### src/rtl/logic_arbiter.sv
// Two-requester arbiter sharing one 16-bit bitwise unit (AND / OR / NOT / NAND).
// Round-robin grant, three-state IDLE -> EXEC -> RESP flow, completed-op counter.

module and16 (
    input  logic [15:0] i_a,
    input  logic [15:0] i_b,
    output logic [15:0] o_y
);
    assign o_y = i_a & i_b;
endmodule

module or16 (
    input  logic [15:0] i_a,
    input  logic [15:0] i_b,
    output logic [15:0] o_y
);
    assign o_y = i_a | i_b;
endmodule

module not16 (
    input  logic [15:0] i_a,
    output logic [15:0] o_y
);
    assign o_y = ~i_a;
endmodule

module or8way (
    input  logic [7:0] i_in,
    output logic       o_y
);
    assign o_y = |i_in;
endmodule

module logic_arbiter #(
    parameter int CNT_W = 8
) (
    input  logic             clk,
    input  logic             rst_n,
    input  logic             req0_valid,
    output logic             req0_ready,
    input  logic [1:0]       req0_op,
    input  logic [15:0]      req0_a,
    input  logic [15:0]      req0_b,
    input  logic             req1_valid,
    output logic             req1_ready,
    input  logic [1:0]       req1_op,
    input  logic [15:0]      req1_a,
    input  logic [15:0]      req1_b,
    output logic             rsp_valid,
    input  logic             rsp_ready,
    output logic             rsp_id,
    output logic [15:0]      rsp_data,
    output logic             rsp_zero,
    output logic [CNT_W-1:0] op_count
);

    typedef enum logic [1:0] {IDLE, EXEC, RESP} state_t;

    state_t      r_state;
    state_t      w_next;
    logic        r_ptr;
    logic        r_id;
    logic [1:0]  r_op;
    logic [15:0] r_a;
    logic [15:0] r_b;

    logic        w_any;
    logic        w_gnt;
    logic        w_accept;
    logic        w_handshake;
    logic [15:0] w_and;
    logic [15:0] w_or;
    logic [15:0] w_nota;
    logic [15:0] w_nand;
    logic [15:0] w_result;
    logic        w_lo_any;
    logic        w_hi_any;
    logic        w_zero;

    assign w_any       = req0_valid | req1_valid;
    assign w_accept    = (r_state == IDLE) && w_any;
    assign w_handshake = (r_state == RESP) && rsp_ready;

    // Grant: a lone requester wins; on a tie the one not granted last wins
    always_comb begin
        w_gnt = 1'b0;
        if (req0_valid && req1_valid)
            w_gnt = ~r_ptr;
        else if (req1_valid)
            w_gnt = 1'b1;
    end

    // Shared bitwise unit operating only on the captured operands
    and16  u_and  (.i_a(r_a),   .i_b(r_b), .o_y(w_and));
    or16   u_or   (.i_a(r_a),   .i_b(r_b), .o_y(w_or));
    not16  u_nota (.i_a(r_a),   .o_y(w_nota));
    not16  u_nand (.i_a(w_and), .o_y(w_nand));
    or8way u_lo   (.i_in(w_result[7:0]),  .o_y(w_lo_any));
    or8way u_hi   (.i_in(w_result[15:8]), .o_y(w_hi_any));

    assign w_zero = ~(w_lo_any | w_hi_any);

    // Opcode select among the unit outputs
    always_comb begin
        w_result = w_and;
        case (r_op)
            2'b00:   w_result = w_and;
            2'b01:   w_result = w_or;
            2'b10:   w_result = w_nota;
            default: w_result = w_nand;
        endcase
    end

    // State register
    always_ff @(posedge clk or negedge rst_n) begin
        if (!rst_n)
            r_state <= IDLE;
        else
            r_state <= w_next;
    end

    // Next-state logic: accept, one execute cycle, hold until consumer takes it
    always_comb begin
        w_next = r_state;
        case (r_state)
            IDLE:    if (w_accept) w_next = EXEC;
            EXEC:    w_next = RESP;
            RESP:    if (rsp_ready) w_next = IDLE;
            default: w_next = IDLE;
        endcase
    end

    // Outputs: readies only in IDLE for the granted requester, forced low in reset
    always_comb begin
        req0_ready = rst_n && (r_state == IDLE) && w_any && !w_gnt;
        req1_ready = rst_n && (r_state == IDLE) && w_any &&  w_gnt;
        rsp_valid  = (r_state == RESP);
    end

    // Datapath: capture on accept, register result after EXEC, count handshakes
    always_ff @(posedge clk or negedge rst_n) begin
        if (!rst_n) begin
            r_ptr    <= 1'b1;
            r_id     <= 1'b0;
            r_op     <= 2'b00;
            r_a      <= 16'h0000;
            r_b      <= 16'h0000;
            rsp_id   <= 1'b0;
            rsp_data <= 16'h0000;
            rsp_zero <= 1'b0;
            op_count <= '0;
        end else begin
            if (w_accept) begin
                r_ptr <= w_gnt;
                r_id  <= w_gnt;
                r_op  <= w_gnt ? req1_op : req0_op;
                r_a   <= w_gnt ? req1_a  : req0_a;
                r_b   <= w_gnt ? req1_b  : req0_b;
            end
            if (r_state == EXEC) begin
                rsp_data <= w_result;
                rsp_zero <= w_zero;
                rsp_id   <= r_id;
            end
            if (w_handshake)
                op_count <= op_count + 1'b1;
        end
    end

endmodule

### config.mk
export PLATFORM = ihp-sg13g2
export DESIGN_NAME = logic_arbiter
export DESIGN_NICKNAME = d
export VERILOG_FILES = /design/src/rtl/logic_arbiter.sv
export SDC_FILE = /design/constraint.sdc
export NUM_CORES = 1
export LEC_CHECK = 0
export BUFFER_PORTS_ARGS = -buffer_cell sg13g2_buf_2
export CORE_UTILIZATION = 40
export CTS_CLUSTER_DIAMETER = 150
export DETAILED_ROUTE_END_ITERATION = 16
export PLACE_DENSITY = 0.69
export SKIP_CTS_REPAIR_TIMING = 1
export SLEW_MARGIN = 20
export SYNTH_ARGS = -nofsm -noshare
export SYNTH_HDL_FRONTEND = slang
export SYNTH_SLANG_ARGS = --single-unit
### constraint.sdc
create_clock -name clk -period 1.62 [get_ports clk]
set_clock_uncertainty 0.1 [all_clocks]
set_input_delay 0.324 -clock clk [delete_from_list [all_inputs] [get_ports clk]]
set_output_delay 0.324 -clock clk [all_outputs]
set_load 0.02 [all_outputs]
==> summary.md, run 1 <==
Setup repair after global routing left no endpoint under its margin. In the routed layout, each cell is associated on average with a via count of 6.13. Setup violations remaining at the end of the flow were counted as 0. The initial DRC count came out at 150. The flow ran to the end, but the final reports show violations.

For this run, the post-layout net count is 596. The final route contains 3196 vias. Sorting the synthesized cells by area gives the leading types as dfrbpq_1 (52%), o21ai_1 (13%), a22oi_1 (6.5%). The die outline height works out to 158 um. Final design area excluding fillers: 7480 um^2. The run gives 64 as the number of clock sinks.

For this run, the register share of the synthesized area comes to 52.2%. The total Metal4 wirelength after detailed routing was 333 um; the area growth from synthesis to layout was 24.5%. Routability-driven placement finished with a final weighted congestion of 0.562.

The tools report the startpoint of the lowest-slack register-to-register path as r_op[0]. For the required time of the worst setup path, the log shows 1.20 ns. For the final critical-path setup slack, the log shows 0.130 ns.

In the synthesized netlist, the number of instances is 373. In this run the critical register-to-register path is captured at rsp_data[1]. The overall overflow remaining after global route came out at 0.

For the proportion of power drawn by flip-flops and latches, the log shows 52.7%. The highest ir drop seen on vdd is 18.1 mV. The number of nets with antenna violations after detailed routing was 0; the die extent in x was 158 um. The timing startpoint of the critical path is r_state[1].

The region available for standard cell placement spans 14700 um^2. After detailed routing, the number of remaining DRC violations is 0. Highest metal layer used by the detailed router: Metal5.

The first detailed-routing pass ran for 4 iterations. CTS placed an instance of buf_4 at the clock tree root. The worst endpoint data arrival time was 1.07 ns. In this run the cell area measured after placement is 7090 um^2. For flop-to-flop paths, the worst setup slack is 0.37 ns. Max-cap violations in this run came to 0.

The clock transition at the registers of the reported paths came out at 0.03 ns. The initial antenna violation count came out at 0. The insertion delay to the later sink of the worst-skew pair came out at 0.33 ns.

The tools report the count of antenna diodes in the layout as 0. The measured slew at the worst slew-check pin was 0.217 ns; the final count of hold timing violations was 0. For this design the total switching power over the nets is 0.00221 W. The number of levels in the clock H-tree is 4. TritonCTS built the clock tree. The number of cells on the worst hold path is 2.

Along the worst path, the maximum fanout reaches 6. The number of max-slew violations in the final report was 0; the logic gate share of total power was 30.9%. For this design the top-level I/O count stands at 102. The initialized floorplan defines 32 standard-cell rows. For the maximum number of pins on one net before global-route repair, the log shows 17. The startpoint type of the worst setup path was a flop.

The combined global-route utilization of all metal layers came out at 7.17%. The worst relative slew slack is 91.3%. The final reports fail on max-fanout violations. The wire length per cell came out at 24.8 um. Per report_power, the clock group accounts for 16.4% of the total.

Before CTS, the worst setup slack after placement is 0.175 ns. Detailed routing placed a total of 6010 um of wire on Metal3. For the number of tapcells, the log shows 0.

After routing, the total negative slack on setup checks comes to 0 ns. Max-fanout violation count: 1. The via count of the first global-routing pass is 3313.

Measured in cells, the most critical reg-to-reg path has a length of 6. End point of the most critical hold path: r_state[1]. The count of state elements after synthesis is 64, and the highest clock rate is 671 MHz. By startpoint and endpoint, the worst setup path is classified as reg -> out.

The internal portion of total power was 0.00481 W; the die outline area was 24800 um^2. The count of input and output buffers is 101, and the final critical-path share of the clock period is 92.0%. The min-delay analysis places its worst path in the category in -> reg. STA classifies the critical path endpoint as an output port. The tools report the startpoint of the worst hold path as rsp_ready. Each instance of the synthesized netlist takes up on average 16.1 um^2. The HPWL reported at the end of detailed placement came out at 10500 um. The fraction of layout instances using a drive strength above 1 was 25.3%. The cell taking the most area after synthesis was dfrbpq_1. The power per cell area was 938 nW/um^2. The switching fraction of total power came out at 31.5%. The first global-routing pass estimated 20000 um of wire.

The number of clock buffers added by TritonCTS is 17. The area share of the leading cell type in the synthesized netlist is 52.2%, and the yosys synthesis warning count is 1. The net count of the mapped netlist is 446, and the final wirelength is 12900 um. Summing every instance area after synthesis gives 6010 um^2. The minimum clock period after layout works out to 1.49 ns.

The unique cell type count in the Yosys netlist is 28. The analysis attributes to cell leakage a power of 494 nW. Effective utilization at floorplan: 40.7%. In the final routing, the length of wire on Metal2 measures 6560 um. Buffer depth of the longest clock path: 2.
## metrics by stage
| step | utilization (%) | hold slack [ns] | std cells | total power [W] |
|---|---|---|---|---|
| final | 50.7 | 0.0678 | 521 | 0.00702 |
| after global routing | 50.7 | 0.0271 | 521 | 0.00747 |
| after CTS | 50.7 | 0.0518 | 521 | 0.00705 |
| after detailed placement | 48.0 | 0.176 | 504 | 0.00589 |
| after global placement | 48.0 | 0.174 | 504 | 0.00581 |
| after floorplan | - | 0.191 | 373 | 0.00510 |
## critical path, stage by stage, from the launching register on
cell and delay, ns:
dfrbpq_1 0.21, nor2_1 0.07, o21ai_1 0.12, nor2b_2 0.13, and2_1 0.12, buf_2 0.09
## synthesized netlist by cell type (all sizes together)
master and count:
a21o 2, a21oi 40, a221oi 3, a22oi 36, and2 5, and3 1
and4 2, buf 23, dfrbpq 64, inv 37, mux2 4, nand2 33
nand2b 4, nand3 3, nand4 5, nor2 3, nor2b 1, nor3 3
nor4 9, o21ai 86, or2 1, xnor2 6, xor2 2
## layout by cell type, fill, tap and decap left out, drive strengths merged
cell type,count
buf,171
o21ai,86
dfrbpq,64
a21oi,40
inv,37
a22oi,36
nand2,33
nor4,9
xnor2,6
and2,5
nand4,5
mux2,4
nand2b,4
nor2,3
a221oi,3
nand3,3
nor3,3
xor2,2
and4,2
a21o,2
nor2b,1
and3,1
or2,1
## worst max path at each step
stage | endpoint | slack [ns]
global placement | r_op[0] | 0.21
finish | req0_ready | 0.13
global route | req0_ready | 0.02
CTS | req0_ready | 0.02
detailed placement | r_a[13] | 0.17
floorplan | req0_ready | 0.29
## power by group through the flow
stage | clock network, W | logic (W) | registers [W]
after global routing | 0.00124 | 0.00243 | 0.00380
after floorplan | 0 | 0.00142 | 0.00368
after CTS | 0.00117 | 0.00218 | 0.00370
final | 0.00115 | 0.00217 | 0.00370
after global placement | 0 | 0.00212 | 0.00369
after detailed placement | 0 | 0.00217 | 0.00372
## registers in the layout, summed over array words and instances, names as in the netlist, 2 cells and up
| signal | cells |
|---|---|
| r_op | 2 |
| r_a | 16 |
| op_count | 8 |
| r_b | 16 |
| r_state | 2 |
| rsp_data | 16 |
## final cells by class
cell class / instances / area, um^2
fill: 874 / 7270
sequential: 64 / 3140
multi-input combinational: 249 / 2420
timing repair buffer: 154 / 1330
clock buffer: 17 / 392
inverter: 37 / 201
## routing by layer
metal / up-vias / track usage [%]
Metal4: 2 / 0.0920
Metal2: 1433 / 16.8
Metal5: - / 0
Metal1: 1686 / -
Metal3: 75 / 12.2
## cell families after synthesis
logic type      count (synthesis)  synth area share, %
flops                          64                 52.2
compound gates                167                 26.7
xor+xnor                        8                 1.93
simple gates                   70                 10.4
buf+inv                        60                 7.58
mux                             4                 1.21
(Power assumes the default switching activity.)
==> inputs of run 2 (changes only) <==
==> constraint.sdc (replaced) <==
create_clock -name clk -period 1.9 [get_ports clk]
set_clock_uncertainty 0.1 [all_clocks]
set_input_delay 0.38 -clock clk [delete_from_list [all_inputs] [get_ports clk]]
set_output_delay 0.38 -clock clk [all_outputs]
set_load 0.02 [all_outputs]
==> summary.md, run 2 (synthesis results as in run 1) <==
The effective utilization at floorplan came out at 40.7% (unchanged). The measured slew at the worst slew-check pin was 0.218 ns (+0.00107 ns); the insertion delay to the later sink of the worst-skew pair was 0.33 ns (about the same). The non-filler instance count after layout is 512 (-1.7%), and the static power due to leakage is 502 nW (+1.7%). The run finished, with violations left. The largest registers in the layout are r_a: 16 flops, r_b: 16 flops, rsp_data: 16 flops. The final design area excluding fillers is 7390 um^2 (-1.2%), and the final count of hold timing violations is 0 (unchanged). The die extent in x was 158 um (unchanged); the area growth from synthesis to layout was 23.0%. The clock transition at the registers of the reported paths works out to 0.03 ns (about the same).

Total I/O pin count: 102 (unchanged). Timing startpoint of the critical path: r_state[1]. The logs give 0 (unchanged) for the number of setup violations in the final report and 17 (unchanged) for the maximum number of pins on one net before global-route repair. TritonCTS built the clock tree.

The minimum clock period after layout is 1.56 ns, and the power per cell area is 806 nW/um^2 (-14%). The run gives 10400 um (-0.62%) as the HPWL reported at the end of detailed placement. The tools report the count of antenna diodes in the layout as 0 (unchanged).

Worst relative slew slack: 91.3% (about the same). Setup repair after global routing left no endpoint under its margin. The die outline area was 24800 um^2 (unchanged). The checks that failed: max-fanout violations.

The first-pass iteration count of the detailed router was 4 (unchanged). The worst hold path belongs to the class in -> reg. The buffer depth of the longest clock path is 2 (unchanged), and the number of buffers inserted during clock tree synthesis is 17 (unchanged). For the initial DRC count, the log shows 180 (+20%). The final setup TNS is 0 ns (unchanged). The number of placement rows is 32 (unchanged). The run gives 1 (unchanged) as the max-fanout violation count.

The library cells used most frequently in the layout, excluding fill and tap cells, are buf_2 (101), o21ai_1 (86), dfrbpq_1 (64), buf_1 (43), a21oi_1 (40). The tools report the startpoint of the worst hold path as rsp_ready. Metal2 demand-to-capacity share in global routing: 18.0% (+1.2 points). The die outline height was 158 um (unchanged). The global placer's final weighted congestion is 0.591 (+5.2%), and the highest clock rate is 643 MHz.

Leaving out fill and tap cells, the most frequent cell in the layout is buf_2. The worst hold margin is 0.126 ns (+0.0585 ns), and the global routing Metal3 resource utilization is 12.1% (-0.11 points). The final critical-path share of the clock period was 81.9%; the number of tapcells was 0 (unchanged). The cell area after placement is 7000 um^2 (-1.3%), and the share of the core filled with cells in the final layout is 50.1% (-0.63 points). The first-pass GRT wire length was 20400 um (+2.0%). The number of clock sinks is 64 (unchanged), and the number of fill cells is 861 (-1.5%). The number of remaining DRC errors came out at 0 (unchanged). The initial antenna violation count was 0 (unchanged); the number of max-slew violations in the final report was 0 (unchanged). The run gives 0 (unchanged) as the number of nets with antenna violations after detailed routing. The type of destination of the critical path is an output port. The count of input and output buffers came out at 101 (unchanged).

CTS placed an instance of buf_4 at the clock tree root. The routed via count is 3148 (-1.5%). Startpoint type of the worst setup path: a flop. The logs give 9.05 mV (-50%) for the highest ir drop seen on vdd and 495 (-1.8%) for the cell count after placement. The highest fanout seen on the critical path works out to 4 (-2). The number of maximum-capacitance violations was 0 (unchanged); the via count of the first global-routing pass was 3260 (-1.6%).

The net total in the final layout is 587 (-1.5%), and the final wirelength is 13100 um (+1.6%). The worst setup path is of the reg -> out kind. The run gives 1.08 ns (about the same) as the worst endpoint data arrival time. The number of levels in the clock H-tree is 4 (unchanged). The combined global-route utilization of all metal layers was 7.37% (+0.21 points); the global routing usage on Metal4 was 0% (-0.092 points). The wire length per cell came out at 25.6 um (+3.4%).

The fraction of layout instances using a drive strength above 1 is 24.0% (-1.3 points). The via-per-instance ratio works out to 6.15 (+0.23%). Metal2 is the most crowded layer. The tools report the overall overflow remaining after global route as 0 (unchanged).

The worst register-to-register path begins at r_op[0]. For the required time of the worst setup path, the log shows 1.42 ns (+0.22 ns). The tools report the placeable core region as 14700 um^2 (unchanged).
==> run 2: cell types whose count changed in the layout (fill, tap and decap cells not counted) <==
| cell | before | now |
|---|---|---|
| buf_1 | 44 | 43 |
| buf_2 | 109 | 101 |
| buf_4 | 1 | 2 |
| buf_8 | 17 | 16 |
| nor2b_1 | 0 | 1 |
| nor2b_2 | 1 | 0 |
==> run 2: report_power, final <==
| group | switching [W] | internal [W] | total [W] |
|---|---|---|---|
| Combinational | 0.00107 | 0.000735 | 0.00181 |
| Sequential | 0.000468 | 0.00269 | 0.00316 |
| Clock | 0.000353 | 0.000633 | 0.000987 |
| Total | 0.00189 | 0.00406 | 0.00595 |
==> run 2: worst max-delay path: stages (launching register included) <==
cell and delay (ns):
dfrbpq_1 0.22, nor2_1 0.10, o21ai_1 0.12, nor2b_1 0.10
and2_1 0.11, buf_2 0.10
==> run 2: layout make-up <==
class	count	area [um^2]	share of cell area [%]
Timing Repair Buffer	145	1240	16.8
Multi-Input combinational cell	249	2420	32.7
Inverter	37	201	2.73
Clock buffer	17	392	5.30
Sequential cell	64	3140	42.4
==> run 2: final timing paths <==
check | endpoint | cells past startpoint | slack [ns]
min reg2reg | rsp_data[8] | 2 | 0.18
max | req0_ready | 5 | 0.34
min | r_state[1] | 2 | 0.13
min in group asynchronous | r_state[0] | 1 | 0.20
max reg2reg | rsp_data[6] | 6 | 0.51
max in group asynchronous | r_b[13] | 3 | 0.99
==> run 2: routing by layer <==
| metal | routed length (um) | part of all wire (%) | vias to the layer above |
|---|---|---|---|
| Metal1 | - | - | 1669 |
| Metal2 | 6910 | 53 | 1432 |
| Metal3 | 5990 | 46 | 47 |
| Metal4 | 230 | 1.8 | 0 |
| Metal5 | 0 | 0 | - |
==> run 2: stage by stage <==
step | setup slack (ns) | power, W
5_1_grt | 0.219 | 0.00633
4_1_cts | 0.331 | 0.00597
3_5_place_dp | 0.380 | 0.00497
6_report | 0.344 | 0.00595
3_3_place_gp | 0.410 | 0.00491
2_1_floorplan | 0.462 | 0.00435
==> inputs of run 3 (changes only) <==
==> constraint.sdc (replaced) <==
create_clock -name clk -period 1.61 [get_ports clk]
set_clock_uncertainty 0.1 [all_clocks]
set_input_delay 0.322 -clock clk [delete_from_list [all_inputs] [get_ports clk]]
set_output_delay 0.322 -clock clk [all_outputs]
set_load 0.02 [all_outputs]
==> summary.md, run 3 (synthesis results as in run 1) <==
The run finished, with violations left. The checks that failed: max-fanout violations. Setup repair after global routing left no endpoint under its margin. For this design, the slowest cell found on the critical path is dfrbpq_1. The buffer depth of the longest clock path is 2 (unchanged). The type of the setup path with the least slack was reg -> out. Compared with the post-synthesis result, the final layout area differs by 25.2%.

In this run the most critical hold path is launched from rsp_ready. In the final layout, the registers with the most flip-flops are r_a: 16 flops, r_b: 16 flops, rsp_data: 16 flops. For the worst hold margin, the log shows 0.0712 ns (-0.0551 ns).

The internal portion of total power is 0.00484 W (+19%). The tools report the area taken by multi-input logic gates as 2420 um^2 (+0.15%). The run gives 4 (unchanged) as the number of levels in the clock H-tree. Routed via count: 3197 (+1.6%). The highest cell delay on the worst timing path was 0.20 ns (-0.02 ns). The run gives 31.0% (+0.6 points) as the logic gate share of total power.

The total I/O pin count was 102 (unchanged); the placeable core region was 14700 um^2 (unchanged). The run gives 24800 um^2 (unchanged) as the die outline area. Most used routing layer in global routing: Metal2.

The run gives 13200 um (+0.72%) as the final wirelength. The worst endpoint data arrival time was 1.03 ns (-0.05 ns); the final count of hold timing violations was 0 (unchanged). Number of remaining DRC errors: 0 (unchanged).

The tools report the type of destination of the critical path as an output port. The final critical-path share of the clock period is 90.2%. TritonCTS built the clock tree. Switching power total: 0.00225 W (+19%).

The clock transition at the registers of the reported paths is 0.03 ns (about the same), and the number of fill cells is 877 (+1.9%). The clock network power share came out at 16.5% (about the same). The tools report the maximum number of pins on one net before global-route repair as 17 (unchanged). The die extent in x is 158 um (unchanged), and the highest clock rate is 689 MHz. The tools report the global placer's final weighted congestion as 0.565 (-4.4%).

The worst hold path belongs to the class in -> reg. The static power due to leakage is 491 nW (-2.1%). The measured slew at the worst slew-check pin is 0.228 ns (+0.00953 ns). The run gives 0 (unchanged) as the number of tapcells.

The wire length per cell is 25.1 um (-2.2%), and the effective utilization at floorplan is 40.7% (unchanged). The run gives 51.0% (+0.91 points) as the share of the core filled with cells in the final layout. The worst register-to-register path begins at r_op[0]. The logs give 0 (unchanged) for the overall overflow remaining after global route and 0 (unchanged) for the number of maximum-capacitance violations. The count of input and output buffers was 101 (unchanged). The initial antenna violation count came out at 0 (unchanged). Highest fanout seen on the critical path: 4 (unchanged). The tools report the first-pass GRT wire length as 20700 um (+1.2%).

The logs give 7520 um^2 (+1.8%) for the final design area excluding fillers and 224 (+24%) for the initial DRC count. The number of setup violations in the final report was 0 (unchanged). For the global routing Metal3 resource utilization, the log shows 12.2% (+0.072 points). The tree is rooted in a buf_4. The kind of cell adding the most delay to the critical path is simple AND/OR/NAND/NOR gates. The logs give 0 (unchanged) for the count of antenna diodes in the layout and 10600 um (+1.9%) for the HPWL reported at the end of detailed placement. Worst relative slew slack: 90.9% (-0.38 points). The run gives 0.33 ns (about the same) as the insertion delay to the later sink of the worst-skew pair. The buffers plus inverters on the worst setup path was 1 (unchanged); the worst reg2reg path depth was 6 (unchanged). The number of clock sinks is 64 (unchanged). The switching fraction of total power was 31.7% (-0.091 points); the number of placement rows was 32 (unchanged).

The logs give 17.9% (-0.17 points) for the Metal2 demand-to-capacity share in global routing and 0 (unchanged) for the number of max-slew violations in the final report. The power per cell area was 943 nW/um^2 (+17%). Leaving out fill and tap cells, the most frequent cells in the layout are buf_2 (108), o21ai_1 (86), dfrbpq_1 (64), buf_1 (51), a21oi_1 (40). The die outline height is 158 um (unchanged), and the via-per-instance ratio is 6.07 (-1.3%). In this run the critical register-to-register path is captured at rsp_data[4]. End point of the most critical hold path: r_state[1]. The worst setup path is launched from a flop. The fraction of layout instances using a drive strength above 1 was 24.9% (+0.83 points). The required time of the worst setup path is 1.19 ns (-0.23 ns). The routed design could run at a clock period as short as 1.45 ns.

The logs give 52.5% (-0.6 points) for the proportion of power drawn by flip-flops and latches and 0 (unchanged) for the number of nets with antenna violations after detailed routing. Combined global-route utilization of all metal layers: 7.36% (-0.016 points). The critical path goes through nor2_1, o21ai_1, nor2b_2, and2_1, buf_2. The first-pass iteration count of the detailed router was 4 (unchanged). The run gives 602 (+2.6%) as the net total in the final layout. The library cell used most frequently in the layout, excluding fill and tap cells, is buf_2. The max-fanout violation count is 1 (unchanged).

Slack of the worst reg-to-reg path: 0.33 ns (-0.18 ns). For the global routing usage on Metal4, the log shows 0% (unchanged). The run gives 10.6 mV (+17%) as the highest ir drop seen on vdd. The via count of the first global-routing pass is 3382 (+3.7%), and the number of cells on the worst hold path is 2 (unchanged). The number of buffers inserted during clock tree synthesis was 17 (unchanged); the final setup TNS was 0 ns (unchanged). The cell area after placement is 7110 um^2 (+1.7%).

The run gives 3140 um^2 (unchanged) as the storage element area.
==> run 3: changes by cell type in the layout (fill, tap and decap cells not counted), sizes merged <==
| cell | before | now |
|---|---|---|
| buf | 162 | 177 |
==> run 3: through the flow <==
stage / worst slack, ns / instances / total power [W]
after floorplan: 0.288 / 373 / 0.00513
after detailed placement: 0.130 / 508 / 0.00594
final: 0.158 / 527 / 0.00709
after global placement: 0.210 / 508 / 0.00585
after CTS: -0.0511 / 525 / 0.00713
after global routing: 0.0542 / 527 / 0.00755
==> run 3: routing by layer <==
layer	routed length [um]	part of all wire (%)
Metal2	6910	52
Metal3	6110	46
Metal4	201	1.5
Metal5	0	0
==> run 3: worst max path at each step <==
stage | cells past startpoint | endpoint | from
2_1_floorplan | 6 | req0_ready | req0_valid
3_3_place_gp | 8 | r_b[8] | req0_valid
3_5_place_dp | 8 | r_a[7] | req0_valid
4_1_cts | 5 | req0_ready | r_state[1]
5_1_grt | 5 | req0_ready | r_state[0]
6_report | 5 | req0_ready | r_state[1]
==> run 3: power by group through the flow <==
stage / combinational, W / clock, W / sequential (W)
global placement: 0.00213 / 0 / 0.00372
CTS: 0.00221 / 0.00119 / 0.00373
finish: 0.00220 / 0.00117 / 0.00372
global route: 0.00248 / 0.00125 / 0.00382
detailed placement: 0.00220 / 0 / 0.00374
floorplan: 0.00143 / 0 / 0.00370
==> run 3: layout make-up <==
class	instances	share of cell area, %
timing repair buffer	160	18.3
sequential	64	41.7
clock buffer	17	5.21
inverter	37	2.68
multi-input combinational	249	32.2
